**config.mk**
```make
export PLATFORM = asap7
export DESIGN_NAME = montgomery_multiplier
export DESIGN_NICKNAME = d
export VERILOG_FILES = /design/src/rtl/montgomery_multiplier_pkg.sv /design/src/rtl/montgomery_multiplier_step.sv /design/src/rtl/montgomery_multiplier.sv
export SDC_FILE = /design/constraint.sdc
export NUM_CORES = 1
export LEC_CHECK = 0
export ABC_AREA = 1
export BUFFER_PORTS_ARGS = -buffer_cell BUFx2_ASAP7_75t_R
export CELL_PAD_IN_SITES_DETAIL_PLACEMENT = 0
export CELL_PAD_IN_SITES_GLOBAL_PLACEMENT = 1
export CORE_UTILIZATION = 45
export CORNER = TC
export DETAILED_ROUTE_END_ITERATION = 8
export PLACE_DENSITY = 0.77
export SETUP_SLACK_MARGIN = 15.0
export SLEW_MARGIN = 20
export SYNTH_ARGS = -nofsm -noshare
export SYNTH_HDL_FRONTEND = slang
export SYNTH_SLANG_ARGS = --single-unit
export TNS_END_PERCENT = 20
```
**constraint.sdc**
```tcl
# times in ps, capacitances in fF
create_clock -name clk -period 1181 [get_ports clk]
set_input_delay 177.15 -clock clk [delete_from_list [all_inputs] [get_ports clk]]
set_output_delay 177.15 -clock clk [all_outputs]
set_load 1 [all_outputs]
```
**src/rtl/montgomery_multiplier_pkg.sv**
```systemverilog
// Shared constants, FSM state encoding and width helper for the Montgomery multiplier.
package montgomery_multiplier_pkg;

  localparam int BITS_DEFAULT = 16;

  typedef enum logic [1:0] {
    IDLE  = 2'd0,
    CALC  = 2'd1,
    FINAL = 2'd2,
    DONE  = 2'd3
  } state_t;

  // Width of a counter spanning 0..value-1, never narrower than one bit.
  function automatic int clog2(input int value);
    int width;
    width = 0;
    while ((1 << width) < value) begin
      width = width + 1;
    end
    if (width < 1) begin
      width = 1;
    end
    return width;
  endfunction

endpackage

```
**src/rtl/montgomery_multiplier_step.sv**
```systemverilog
// One radix-2 Montgomery iteration: add B when the multiplier bit is set, add M to make
// the sum even, then halve. Purely combinational.
module montgomery_multiplier_step
  import montgomery_multiplier_pkg::*;
#(
  parameter int BITS = BITS_DEFAULT
) (
  input  logic [BITS+1:0] p,
  input  logic            a_bit,
  input  logic [BITS-1:0] b,
  input  logic [BITS-1:0] m,
  output logic [BITS+1:0] p_next
);

  logic [BITS+1:0] t;
  logic [BITS+1:0] u;
  logic            q;

  // With P < 2M and B < M every sum stays below 4M, so BITS+2 bits never overflow.
  always_comb begin
    t      = p + (a_bit ? {2'b00, b} : '0);
    q      = t[0];
    u      = t + (q ? {2'b00, m} : '0);
    p_next = u >> 1;
  end

endmodule

```
**src/rtl/montgomery_multiplier.sv**
```systemverilog
// Bit-serial Montgomery multiplier S = A*B*2^-BITS mod M with a four-phase go/done handshake.
// Optional MONTGOMERY_INPUT_CHECK_EN adds an err output that flags an even or too-small modulus.
module montgomery_multiplier
  import montgomery_multiplier_pkg::*;
#(
  parameter int BITS = BITS_DEFAULT
) (
  input  logic            clk,
  input  logic            reset,
  input  logic [BITS-1:0] A,
  input  logic [BITS-1:0] B,
  input  logic [BITS-1:0] M,
  input  logic            go,
  output logic            done,
  output logic [BITS-1:0] S
`ifdef MONTGOMERY_INPUT_CHECK_EN
  ,
  output logic            err
`endif
);

  localparam int CW = clog2(BITS);

  state_t          state;
  state_t          state_nxt;
  logic [BITS-1:0] a_reg;
  logic [BITS-1:0] b_reg;
  logic [BITS-1:0] m_reg;
  logic [BITS+1:0] p_reg;
  logic [BITS+1:0] p_step;
  logic [BITS+1:0] p_diff;
  logic [CW-1:0]   i_reg;
  logic            last_iter;
  logic            p_ge_m;
  logic            m_bad;

  montgomery_multiplier_step #(
    .BITS (BITS)
  ) u_step (
    .p      (p_reg),
    .a_bit  (a_reg[i_reg]),
    .b      (b_reg),
    .m      (m_reg),
    .p_next (p_step)
  );

  assign last_iter = (i_reg == CW'(BITS - 1));
  assign p_diff    = p_reg - {2'b00, m_reg};
  assign p_ge_m    = (p_reg >= {2'b00, m_reg});

`ifdef MONTGOMERY_INPUT_CHECK_EN
  assign m_bad = ~M[0] | (M < BITS'(3));
`else
  assign m_bad = 1'b0;
`endif

  always_comb begin
    state_nxt = state;
    case (state)
      IDLE:    if (go) state_nxt = m_bad ? DONE : CALC;
      CALC:    if (last_iter) state_nxt = FINAL;
      FINAL:   state_nxt = DONE;
      DONE:    if (!go) state_nxt = IDLE;
      default: state_nxt = IDLE;
    endcase
  end

  always_ff @(posedge clk) begin
    if (reset) begin
      state <= IDLE;
      a_reg <= '0;
      b_reg <= '0;
      m_reg <= '0;
      p_reg <= '0;
      i_reg <= '0;
      done  <= 1'b0;
      S     <= '0;
`ifdef MONTGOMERY_INPUT_CHECK_EN
      err   <= 1'b0;
`endif
    end else begin
      state <= state_nxt;
      case (state)
        IDLE: begin
          if (go) begin
            a_reg <= A;
            b_reg <= B;
            m_reg <= M;
            p_reg <= '0;
            i_reg <= '0;
            // A rejected modulus skips straight to DONE with a zero result.
            if (m_bad) begin
              S    <= '0;
              done <= 1'b1;
`ifdef MONTGOMERY_INPUT_CHECK_EN
              err  <= 1'b1;
`endif
            end
          end
        end
        CALC: begin
          p_reg <= p_step;
          i_reg <= i_reg + CW'(1);
        end
        FINAL: begin
          S    <= p_ge_m ? p_diff[BITS-1:0] : p_reg[BITS-1:0];
          done <= 1'b1;
        end
        DONE: begin
          if (!go) begin
            done <= 1'b0;
`ifdef MONTGOMERY_INPUT_CHECK_EN
            err  <= 1'b0;
`endif
          end
        end
        default: ;
      endcase
    end
  end

endmodule

```
==> impl_metrics.env, run 1 <==
export IMPL_crit_fanout=13
export IMPL_ir_worst_vdd_mv=1.09
export IMPL_synth_seq_cells=88
export IMPL_r2r_slack_ps=383
export IMPL_synth_area_um2=118
export IMPL_portBuffers=67
export IMPL_drive_gt1_share_pct=26.5
export IMPL_ant_nets=0
export IMPL_dr_wl_m3_mm=1.37
export IMPL_holdWs_ps=66.2
export IMPL_grt_pass1_vias=7954
export IMPL_leakagePower_nw=117
export IMPL_cp_depth=24
export IMPL_reg2reg_to="p_reg[13]"
export IMPL_ys_flop_type="DFFHQNx1"
export IMPL_setup_violations=0
export IMPL_fmax_mhz=1250
export IMPL_yosysTopAreaCell="DFFHQNx1"
export IMPL_grt_overflow=0
export IMPL_drt_pre_antenna_iters=3
export IMPL_cts_buffers=9
export IMPL_cts_root_buffer="BUFx4"
export IMPL_clkLatencyLatePin_ps=68
export IMPL_critPathKind="flop to flop"
export IMPL_cp_end_kind="flop"
export IMPL_rows=59
export IMPL_tns_ps=0
export IMPL_cts_tree="built"
export IMPL_avgSynthCellArea_um2=0.111
export IMPL_wl_mm=2.58
export IMPL_netlist_area_leader_share_pct=21.7
export IMPL_fin_area_um2=126
export IMPL_wl_m2_mm=1.01
export IMPL_cts_clk_slew_worst_paths_ps=31
export IMPL_crit_required_ps=1233
export IMPL_cp_cell_sequence="INVx3 -> NOR2x1 -> OAI21x1 -> AOI21x1 -> OAI21x1 -> NAND2x1 -> NAND3x1 -> FAx1 -> INVx1 -> FAx1 -> INVx1 -> NAND3x1 -> OAI21x1 -> OAI21x1 -> NAND2x1 -> AOI21x1 -> NAND2x1 -> AOI21x1 -> NOR2x1 -> INVx1 -> NAND2x1 -> AOI21x1 -> OAI21x1 -> AOI21x1"
export IMPL_vias_per_cell=7.01
export IMPL_syn_nets=1120
export IMPL_clock_path_buffers=2
export IMPL_grt_start_max_net_pins=63
export IMPL_synth_warnings=1
export IMPL_core_um2=257
export IMPL_critical_path_top_delay_family="compound AO/OA/AOI/OAI gates"
export IMPL_post_dp_cell_area_um2=123
export IMPL_max_slew_worst_pin_slew_ps=226
export IMPL_crit_start="i_reg[0]"
export IMPL_drtIter0Drc=110
export IMPL_ff2ff_path_depth=24
export IMPL_r2r_start="i_reg[0]"
export IMPL_post_place_cells=1210
export IMPL_critPathArrivalTime_ps=850
export IMPL_min_period_over_period_pct=67.5
export IMPL_synth_common_cells="167 x INVx1, 127 x NAND2x1, 118 x NOR2x1"
export IMPL_track_usage_pct=9.68
export IMPL_period_needed_ps=798
export IMPL_layout_cells_non_filler=1228
export IMPL_start_util_pct=45.9
export IMPL_relSlewSlack_pct=29.4
export IMPL_setup_slack_ps=383
export IMPL_die_area_um2=331
export IMPL_clock_sinks=88
export IMPL_critPathLaunchType="flop"
export IMPL_pre_cts_slack_ps=400
export IMPL_finalClockSkew_ps=6.49
export IMPL_area_delta_synth_final_pct=7.01
export IMPL_synthTopCellsByArea="DFFHQNx1 22%, AOI21x1 11%, NAND2x1 9.4%"
export IMPL_route_m4_wl_um=158
export IMPL_drc_errors=0
export IMPL_postCtsHoldBufs=0
export IMPL_fillers=1477
export IMPL_ys_seq_area_share_pct=21.7
export IMPL_status="completed"
export IMPL_maxSlewViolCount=0
export IMPL_final_util_pct=49.1
export IMPL_wl_per_cell_um=2.10
export IMPL_ys_types=33
export IMPL_rsz0062_at_grt="false"
export IMPL_path_buf_inv=4
export IMPL_fin_nets=1161
export IMPL_die_w_um=18.2
export IMPL_largest_register_ffs=17
export IMPL_crit_slowest_cell="DFFHQNx1"
export IMPL_p_per_area_nw_per_um2=1810
export IMPL_ctsResizeCount=0
export IMPL_hpwl_mm=2.09
export IMPL_hold_class="flop to flop"
export IMPL_synthCells=1064
export IMPL_hold_violations=0
export IMPL_crit_path_end="p_reg[13]"
export IMPL_vias=8605
export IMPL_gp_congestion=0.583
export IMPL_cap_violations=0
export IMPL_p_total_mw=0.229
export IMPL_synth_most_common_cell="INVx1"
export IMPL_grt_pass1_wl_mm=4.08
export IMPL_die_y_um=18.2
export IMPL_cts_setup_buffers=0
export IMPL_worst_path_largest_cell_delay_ps=109
export IMPL_htree_levels=3
export IMPL_num_antenna_cells=0
export IMPL_io_pins=68
export IMPL_async_reset_ff_share_pct=0
[worst min path at each step]
stage	from	slack (ps)	cells past startpoint	to
after floorplan	S[15]	65	2	S[15]
after global placement	S[7]	66	2	S[7]
after detailed placement	S[1]	67	2	S[1]
after CTS	S[10]	66	2	S[10]
after global routing	S[2]	68	2	S[2]
final	S[10]	66	2	S[10]
[cell type report]
class	count	area [µm²]	share of cell area, %
Clock buffer	14	2.23	1.77
Timing Repair Buffer	71	5.61	4.44
Clock inverter	2	0.437	0.346
Sequential cell	88	25.7	20.3
Inverter	173	7.70	6.09
Multi-Input combinational cell	762	81.3	64.3
Tap cell	118	3.44	2.72
[tightest hold or removal path, cell delays in order (launching register included)]
cell and delay (ps):
DFFHQNx1 56, AO21x1 18, AOI21x1 9
[cells by family (layout without fill, tap and decap cells)]
kind of cell | count (synthesis) | in the layout | share of synthesized area, %
buffers and inverters | 214 | 260 | 9.43
AOI/OAI and AO/OA | 386 | 386 | 35.5
DFF | 88 | 88 | 21.7
and+or+nand+nor | 321 | 321 | 25.7
xor gates and xnor gates | 49 | 49 | 6.65
adders and majority gates | 6 | 6 | 0.975
[per-layer routing]
| metal | global-route usage [%] | part of all wire, % | up-vias |
|---|---|---|---|
| M4 | 1.89 | 6.1 | 48 |
| M7 | 0 | 0 | - |
| M6 | 0 | 0 | 0 |
| M5 | 1.25 | 1.3 | 0 |
| M2 | 21.8 | 39 | 4716 |
| M1 | - | - | 3503 |
| M3 | 21.5 | 53 | 338 |
[placed cells by master, fill, tap and decap left out, types with 11 or more instances in the layout]
cell type	synthesis	routed
DFFHQNx1	88	88
NAND2x1	127	127
AOI21x1	108	108
BUFx2	36	67
OA21x2	78	78
OA211x2	22	22
AND2x2	33	33
XOR2x2	44	44
OAI21x1	91	91
NOR2x1	118	118
INVx1	167	165
AO21x1	77	77
NAND3x1	11	11
[power by group]
group / switching, mW / internal (mW)
Sequential: 0.00517 / 0.0930
Combinational: 0.0322 / 0.0252
Clock: 0.0345 / 0.0384
Total: 0.0719 / 0.157
No activity file was read; power rests on OpenSTA's default activity.
==> inputs of run 2 (changes only) <==
--- a/config.mk
+++ b/config.mk
@@ -9,7 +9,7 @@
 export BUFFER_PORTS_ARGS = -buffer_cell BUFx2_ASAP7_75t_R
 export CELL_PAD_IN_SITES_DETAIL_PLACEMENT = 0
 export CELL_PAD_IN_SITES_GLOBAL_PLACEMENT = 1
-export CORE_UTILIZATION = 45
+export CORE_UTILIZATION = 43
 export CORNER = TC
 export DETAILED_ROUTE_END_ITERATION = 8
 export PLACE_DENSITY = 0.77
==> constraint.sdc (replaced) <==
# times in ps, capacitances in fF
create_clock -name clk -period 730 [get_ports clk]
set_input_delay 109.5 -clock clk [delete_from_list [all_inputs] [get_ports clk]]
set_output_delay 109.5 -clock clk [all_outputs]
set_load 1 [all_outputs]
==> run 2 against run 1 <==
Compared with the run above:
- sequential power grew 62%
- clock power grew 32%
- power grew 53%
- final area shrank 0.16%
- worst setup slack lost 330 ps
- routed wire length grew 0.66%
- critical path type unchanged
- critical endpoint unchanged
- largest cell class unchanged
- largest power group unchanged
==> impl_metrics.env, run 2 (same netlist as run 1, synthesis figures left out) <==
export IMPL_final_util_pct=46.4
export IMPL_leakagePower_nw=117
export IMPL_largest_register_ffs=17
export IMPL_ir_worst_vdd_mv=1.69
export IMPL_cp_cell_sequence="NOR2x1 -> AND2x2 -> NOR3x1 -> NOR2x2 -> OAI21x1 -> FAx1 -> INVx1 -> FAx1 -> INVx1 -> NAND3x1 -> OAI21x1 -> OAI21x1 -> NAND2x1 -> AOI21x1 -> NAND2x1 -> AOI21x1 -> NOR2x1 -> INVx1 -> NAND2x1 -> AOI21x1 -> OAI21x1 -> AOI21x1"
export IMPL_tns_ps=0
export IMPL_crit_fanout=7
export IMPL_cts_tree="built"
export IMPL_p_total_mw=0.350
export IMPL_setup_violations=0
export IMPL_r2r_slack_ps=58
export IMPL_vias_per_cell=6.89
export IMPL_gp_congestion=0.585
export IMPL_maxSlewViolCount=0
export IMPL_p_per_area_nw_per_um2=2770
export IMPL_hpwl_mm=2.11
export IMPL_grt_pass1_wl_mm=4.14
export IMPL_max_slew_worst_pin_slew_ps=226
export IMPL_portBuffers=67
export IMPL_ctsResizeCount=0
export IMPL_ant_nets=0
export IMPL_die_area_um2=345
export IMPL_critPathArrivalTime_ps=724
export IMPL_status="completed"
export IMPL_worst_path_largest_cell_delay_ps=96
export IMPL_ff2ff_path_depth=22
export IMPL_critPathLaunchType="flop"
export IMPL_setup_slack_ps=57.8
export IMPL_vias=8526
export IMPL_grt_pass1_vias=8060
export IMPL_min_period_over_period_pct=92.1
export IMPL_wl_m2_mm=1.04
export IMPL_clkLatencyLatePin_ps=68
export IMPL_num_antenna_cells=0
export IMPL_mostFrequentLayoutCells="165 x INVx1, 127 x NAND2x1, 118 x NOR2x1"
export IMPL_postCtsHoldBufs=0
export IMPL_grt_overflow=0
export IMPL_route_m4_wl_um=129
export IMPL_drc_errors=0
export IMPL_clock_sinks=88
export IMPL_cap_violations=0
export IMPL_rows=61
export IMPL_drive_gt1_share_pct=26.8
export IMPL_die_y_um=18.6
export IMPL_hold_depth=2
export IMPL_post_place_cells=1219
export IMPL_post_dp_cell_area_um2=124
export IMPL_fin_nets=1166
export IMPL_drt_pre_antenna_iters=4
export IMPL_cts_buffers=9
export IMPL_rsz0062_at_grt="false"
export IMPL_fin_area_um2=126
export IMPL_dr_wl_m3_mm=1.38
export IMPL_critPathKind="flop to flop"
export IMPL_area_delta_synth_final_pct=6.84
export IMPL_clock_path_buffers=2
export IMPL_cp_end_kind="flop"
export IMPL_crit_slowest_cell="DFFHQNx1"
export IMPL_cts_setup_buffers=0
export IMPL_cts_root_buffer="BUFx4"
export IMPL_htree_levels=3
export IMPL_start_util_pct=43.4
export IMPL_wl_mm=2.59
export IMPL_wl_per_cell_um=2.10
export IMPL_fmax_mhz=1490
export IMPL_die_w_um=18.6
export IMPL_grt_start_max_net_pins=63
export IMPL_core_um2=272
export IMPL_finalClockSkew_ps=6.14
export IMPL_layout_commonest_cell="INVx1"
export IMPL_relSlewSlack_pct=29.4
export IMPL_io_pins=68
export IMPL_layout_cells_non_filler=1237
export IMPL_pre_cts_slack_ps=65.9
export IMPL_hold_class="input port to flop"
export IMPL_crit_required_ps=782
export IMPL_drtIter0Drc=106
export IMPL_cts_clk_slew_worst_paths_ps=32
export IMPL_hold_violations=0
export IMPL_holdWs_ps=59.8
export IMPL_track_usage_pct=9.39
export IMPL_period_needed_ps=672
-- run 2: cell types whose count changed in the layout (fill, tap and decap cells not counted) --
| cell | before | now |
|---|---|---|
| BUFx2 | 67 | 69 |
| BUFx24 | 2 | 1 |
| BUFx4f | 2 | 1 |
| BUFx12f | 0 | 1 |
| BUFx12 | 1 | 0 |
| CKINVDCx5p33 | 1 | 0 |
| BUFx10 | 1 | 0 |
| BUFx3 | 2 | 7 |
| INVx3 | 1 | 3 |
-- run 2: path summary, 6_finish.rpt --
kind / from / to
max: i_reg[1] / p_reg[13]
max reg2reg: i_reg[1] / p_reg[13]
min: M[15] / m_reg[15]
min reg2reg: S[11] / S[11]
-- run 2: cell type report --
class | instances | area (µm²)
multi-input combinational | 762 | 81.3
fill | 1505 | 146
tap | 122 | 3.56
clock buffer | 13 | 1.62
inverter | 173 | 7.70
sequential | 88 | 25.7
timing repair buffer | 76 | 6.08
clock inverter | 3 | 0.262
-- run 2: worst max-delay path, delay by kind of cell (launching register included) --
family	cells	cell delay, ps
AO/OA/AOI/OAI	8	155
adder cells (fa/ha/maj)	2	118
buffers and inverters	3	67
flip-flops	1	96
AND/OR/NAND/NOR	9	216
-- run 2: per-layer routing --
metal  share of wire (%)  track usage (%)  up-vias
M1                     -                -     3514
M2                    40             21.2     4682
M3                    53             20.9      283
M4                   5.0             1.73       47
M5                   1.4             1.34        0
M6                     0                0        0
M7                     0                0        -
-- run 2: power breakdown --
group	switching (mW)	internal (mW)
sequential	0.00792	0.151
clock	0.0533	0.0431
combinational	0.0530	0.0415
total	0.114	0.235
==> inputs of run 3 (changes only) <==
--- a/config.mk
+++ b/config.mk
@@ -9,7 +9,7 @@
 export BUFFER_PORTS_ARGS = -buffer_cell BUFx2_ASAP7_75t_R
 export CELL_PAD_IN_SITES_DETAIL_PLACEMENT = 0
 export CELL_PAD_IN_SITES_GLOBAL_PLACEMENT = 1
-export CORE_UTILIZATION = 43
+export CORE_UTILIZATION = 45
 export CORNER = TC
 export DETAILED_ROUTE_END_ITERATION = 8
 export PLACE_DENSITY = 0.77
==> constraint.sdc (replaced) <==
# times in ps, capacitances in fF
create_clock -name clk -period 680 [get_ports clk]
set_input_delay 102 -clock clk [delete_from_list [all_inputs] [get_ports clk]]
set_output_delay 102 -clock clk [all_outputs]
set_load 1 [all_outputs]
==> run 3 against run 2 <==
Compared with the run above:
- utilization rose by 2.6 points
- cell count fell by 0.16%
- non-clock buffer count rose by 4
- clock power rose by 5%
- critical endpoint is now p_reg[16]
- largest cell class unchanged
==> impl_metrics.env, run 3 (same netlist as run 1, synthesis figures left out) <==
export IMPL_status="completed"
export IMPL_route_m4_wl_um=154
export IMPL_num_antenna_cells=0
export IMPL_crit_slowest_cell="DFFHQNx1"
export IMPL_grt_pass1_vias=7864
export IMPL_hpwl_mm=2.09
export IMPL_finalClockSkew_ps=6.04
export IMPL_setup_violations=0
export IMPL_drt_pre_antenna_iters=3
export IMPL_htree_levels=3
export IMPL_gp_congestion=0.609
export IMPL_hold_violations=0
export IMPL_tns_ps=0
export IMPL_vias=8555
export IMPL_p_total_mw=0.372
export IMPL_cts_root_buffer="BUFx4"
export IMPL_largest_register_ffs=17
export IMPL_post_dp_cell_area_um2=124
export IMPL_start_util_pct=45.9
export IMPL_cts_tree="built"
export IMPL_pre_cts_slack_ps=47.0
export IMPL_io_pins=68
export IMPL_vias_per_cell=6.93
export IMPL_fillers=1457
export IMPL_crit_fanout=11
export IMPL_worst_path_largest_cell_delay_ps=73
export IMPL_cp_end_kind="flop"
export IMPL_layout_commonest_cell="INVx1"
export IMPL_clkLatencyLatePin_ps=69
export IMPL_r2r_start="i_reg[0]"
export IMPL_wl_per_cell_um=2.09
export IMPL_r2r_slack_ps=56
export IMPL_max_slew_worst_pin_slew_ps=229
export IMPL_ir_worst_vdd_mv=1.46
export IMPL_track_usage_pct=9.64
export IMPL_wl_mm=2.59
export IMPL_p_int_mw=0.250
export IMPL_min_period_over_period_pct=91.8
export IMPL_die_w_um=18.2
export IMPL_post_place_cells=1220
export IMPL_ctsResizeCount=0
export IMPL_drtIter0Drc=135
export IMPL_holdPathEnd="a_reg[10]"
export IMPL_mostFrequentLayoutCells="165 x INVx1, 127 x NAND2x1, 118 x NOR2x1"
export IMPL_clkPwrFrac_pct=27.2
export IMPL_hold_class="input port to flop"
export IMPL_final_util_pct=48.9
export IMPL_rsz0062_at_grt="false"
export IMPL_fin_nets=1170
export IMPL_portBuffers=67
export IMPL_clock_sinks=88
export IMPL_ant_nets=0
export IMPL_die_area_um2=331
export IMPL_cts_clk_slew_worst_paths_ps=31
export IMPL_clock_path_buffers=2
export IMPL_leakagePower_nw=117
export IMPL_grt_overflow=0
export IMPL_wl_m2_mm=1.03
export IMPL_critPathArrivalTime_ps=679
export IMPL_pwr_share_seq_pct=45.6
export IMPL_crit_required_ps=735
export IMPL_holdWs_ps=51.5
export IMPL_rows=59
export IMPL_layout_cells_non_filler=1235
export IMPL_area_delta_synth_final_pct=6.59
export IMPL_cts_setup_buffers=0
export IMPL_postCtsHoldBufs=0
export IMPL_seqCellArea_um2=25.7
export IMPL_drc_errors=0
export IMPL_fmax_mhz=1600
export IMPL_hp_start="A[10]"
export IMPL_maxSlewViolCount=0
export IMPL_combPwrFrac_pct=27.2
export IMPL_reg2reg_to="p_reg[16]"
export IMPL_switching_share_pct=32.9
export IMPL_core_um2=257
export IMPL_cp_cell_sequence="BUFx3 -> NOR2x1 -> OAI21x1 -> AOI21x1 -> OAI21x1 -> BUFx3 -> AOI21x1 -> XOR2x2 -> NAND2x2 -> NOR2x1 -> NAND2x1 -> AOI21x1 -> NAND2x1 -> NAND2x1 -> XOR2x2 -> NAND2x2 -> NAND2x1 -> AND2x4 -> NAND2x1 -> AOI21x1 -> OAI21x1 -> AOI21x1"
export IMPL_cts_buffers=9
export IMPL_hold_depth=2
export IMPL_grt_pass1_wl_mm=4.03
export IMPL_dr_wl_m3_mm=1.37
export IMPL_critPathLaunchType="flop"
export IMPL_p_per_area_nw_per_um2=2960
export IMPL_setup_slack_ps=55.6
export IMPL_grt_start_max_net_pins=51
export IMPL_cap_violations=0
export IMPL_die_y_um=18.2
export IMPL_drive_gt1_share_pct=26.9
export IMPL_relSlewSlack_pct=28.3
export IMPL_period_needed_ps=624
export IMPL_critPathKind="flop to flop"
export IMPL_ff2ff_path_depth=22
export IMPL_switching_power_mw=0.123
export IMPL_fin_area_um2=126
export IMPL_multi_input_area_um2=81.3
run 3: changes by cell type in the layout (fill, tap and decap cells not counted), sizes merged:
cell  previous run  this run
BUF             89        91
run 3: area by class of cell:
type                       instances  share of cell area, %
inverter                         173                   6.12
clock buffer                      11                   1.17
sequential                        88                   20.4
multi-input combinational        762                   64.6
tap                              118                   2.73
timing repair buffer              80                   4.78
clock inverter                     3                  0.232
run 3: layer usage:
layer / share of wire, % / track usage [%] / vias up
M1: - / - / 3519
M2: 40 / 21.7 / 4652
M3: 53 / 21.5 / 330
M4: 6.0 / 1.97 / 54
M5: 1.4 / 1.11 / 0
M6: 0 / 0 / 0
M7: 0 / 0 / -
run 3: worst max-delay path by stage:
stage	startpoint	to	cells past startpoint
2_1_floorplan	i_reg[0]	p_reg[13]	26
3_3_place_gp	i_reg[0]	p_reg[13]	24
3_5_place_dp	i_reg[0]	p_reg[13]	24
4_1_cts	i_reg[0]	p_reg[13]	24
5_1_grt	i_reg[0]	p_reg[13]	24
6_report	i_reg[0]	p_reg[16]	22
run 3: worst max-delay path, delay by kind of cell, from the launching register on:
family,cells,cell delay (ps)
AOI/OAI and AO/OA,8,162
xor gates and xnor gates,2,88
buffers and inverters,2,78
DFF,1,73
and+or+nand+nor,10,199
run 3: power groups by stage:
| stage | Clock, mW | Combinational (mW) | Sequential [mW] |
|---|---|---|---|
| 2_1_floorplan | 0 | 0.0900 | 0.174 |
| 3_3_place_gp | 0 | 0.101 | 0.177 |
| 3_5_place_dp | 0 | 0.101 | 0.176 |
| 4_1_cts | 0.103 | 0.101 | 0.170 |
| 5_1_grt | 0.107 | 0.106 | 0.170 |
| 6_report | 0.101 | 0.101 | 0.170 |
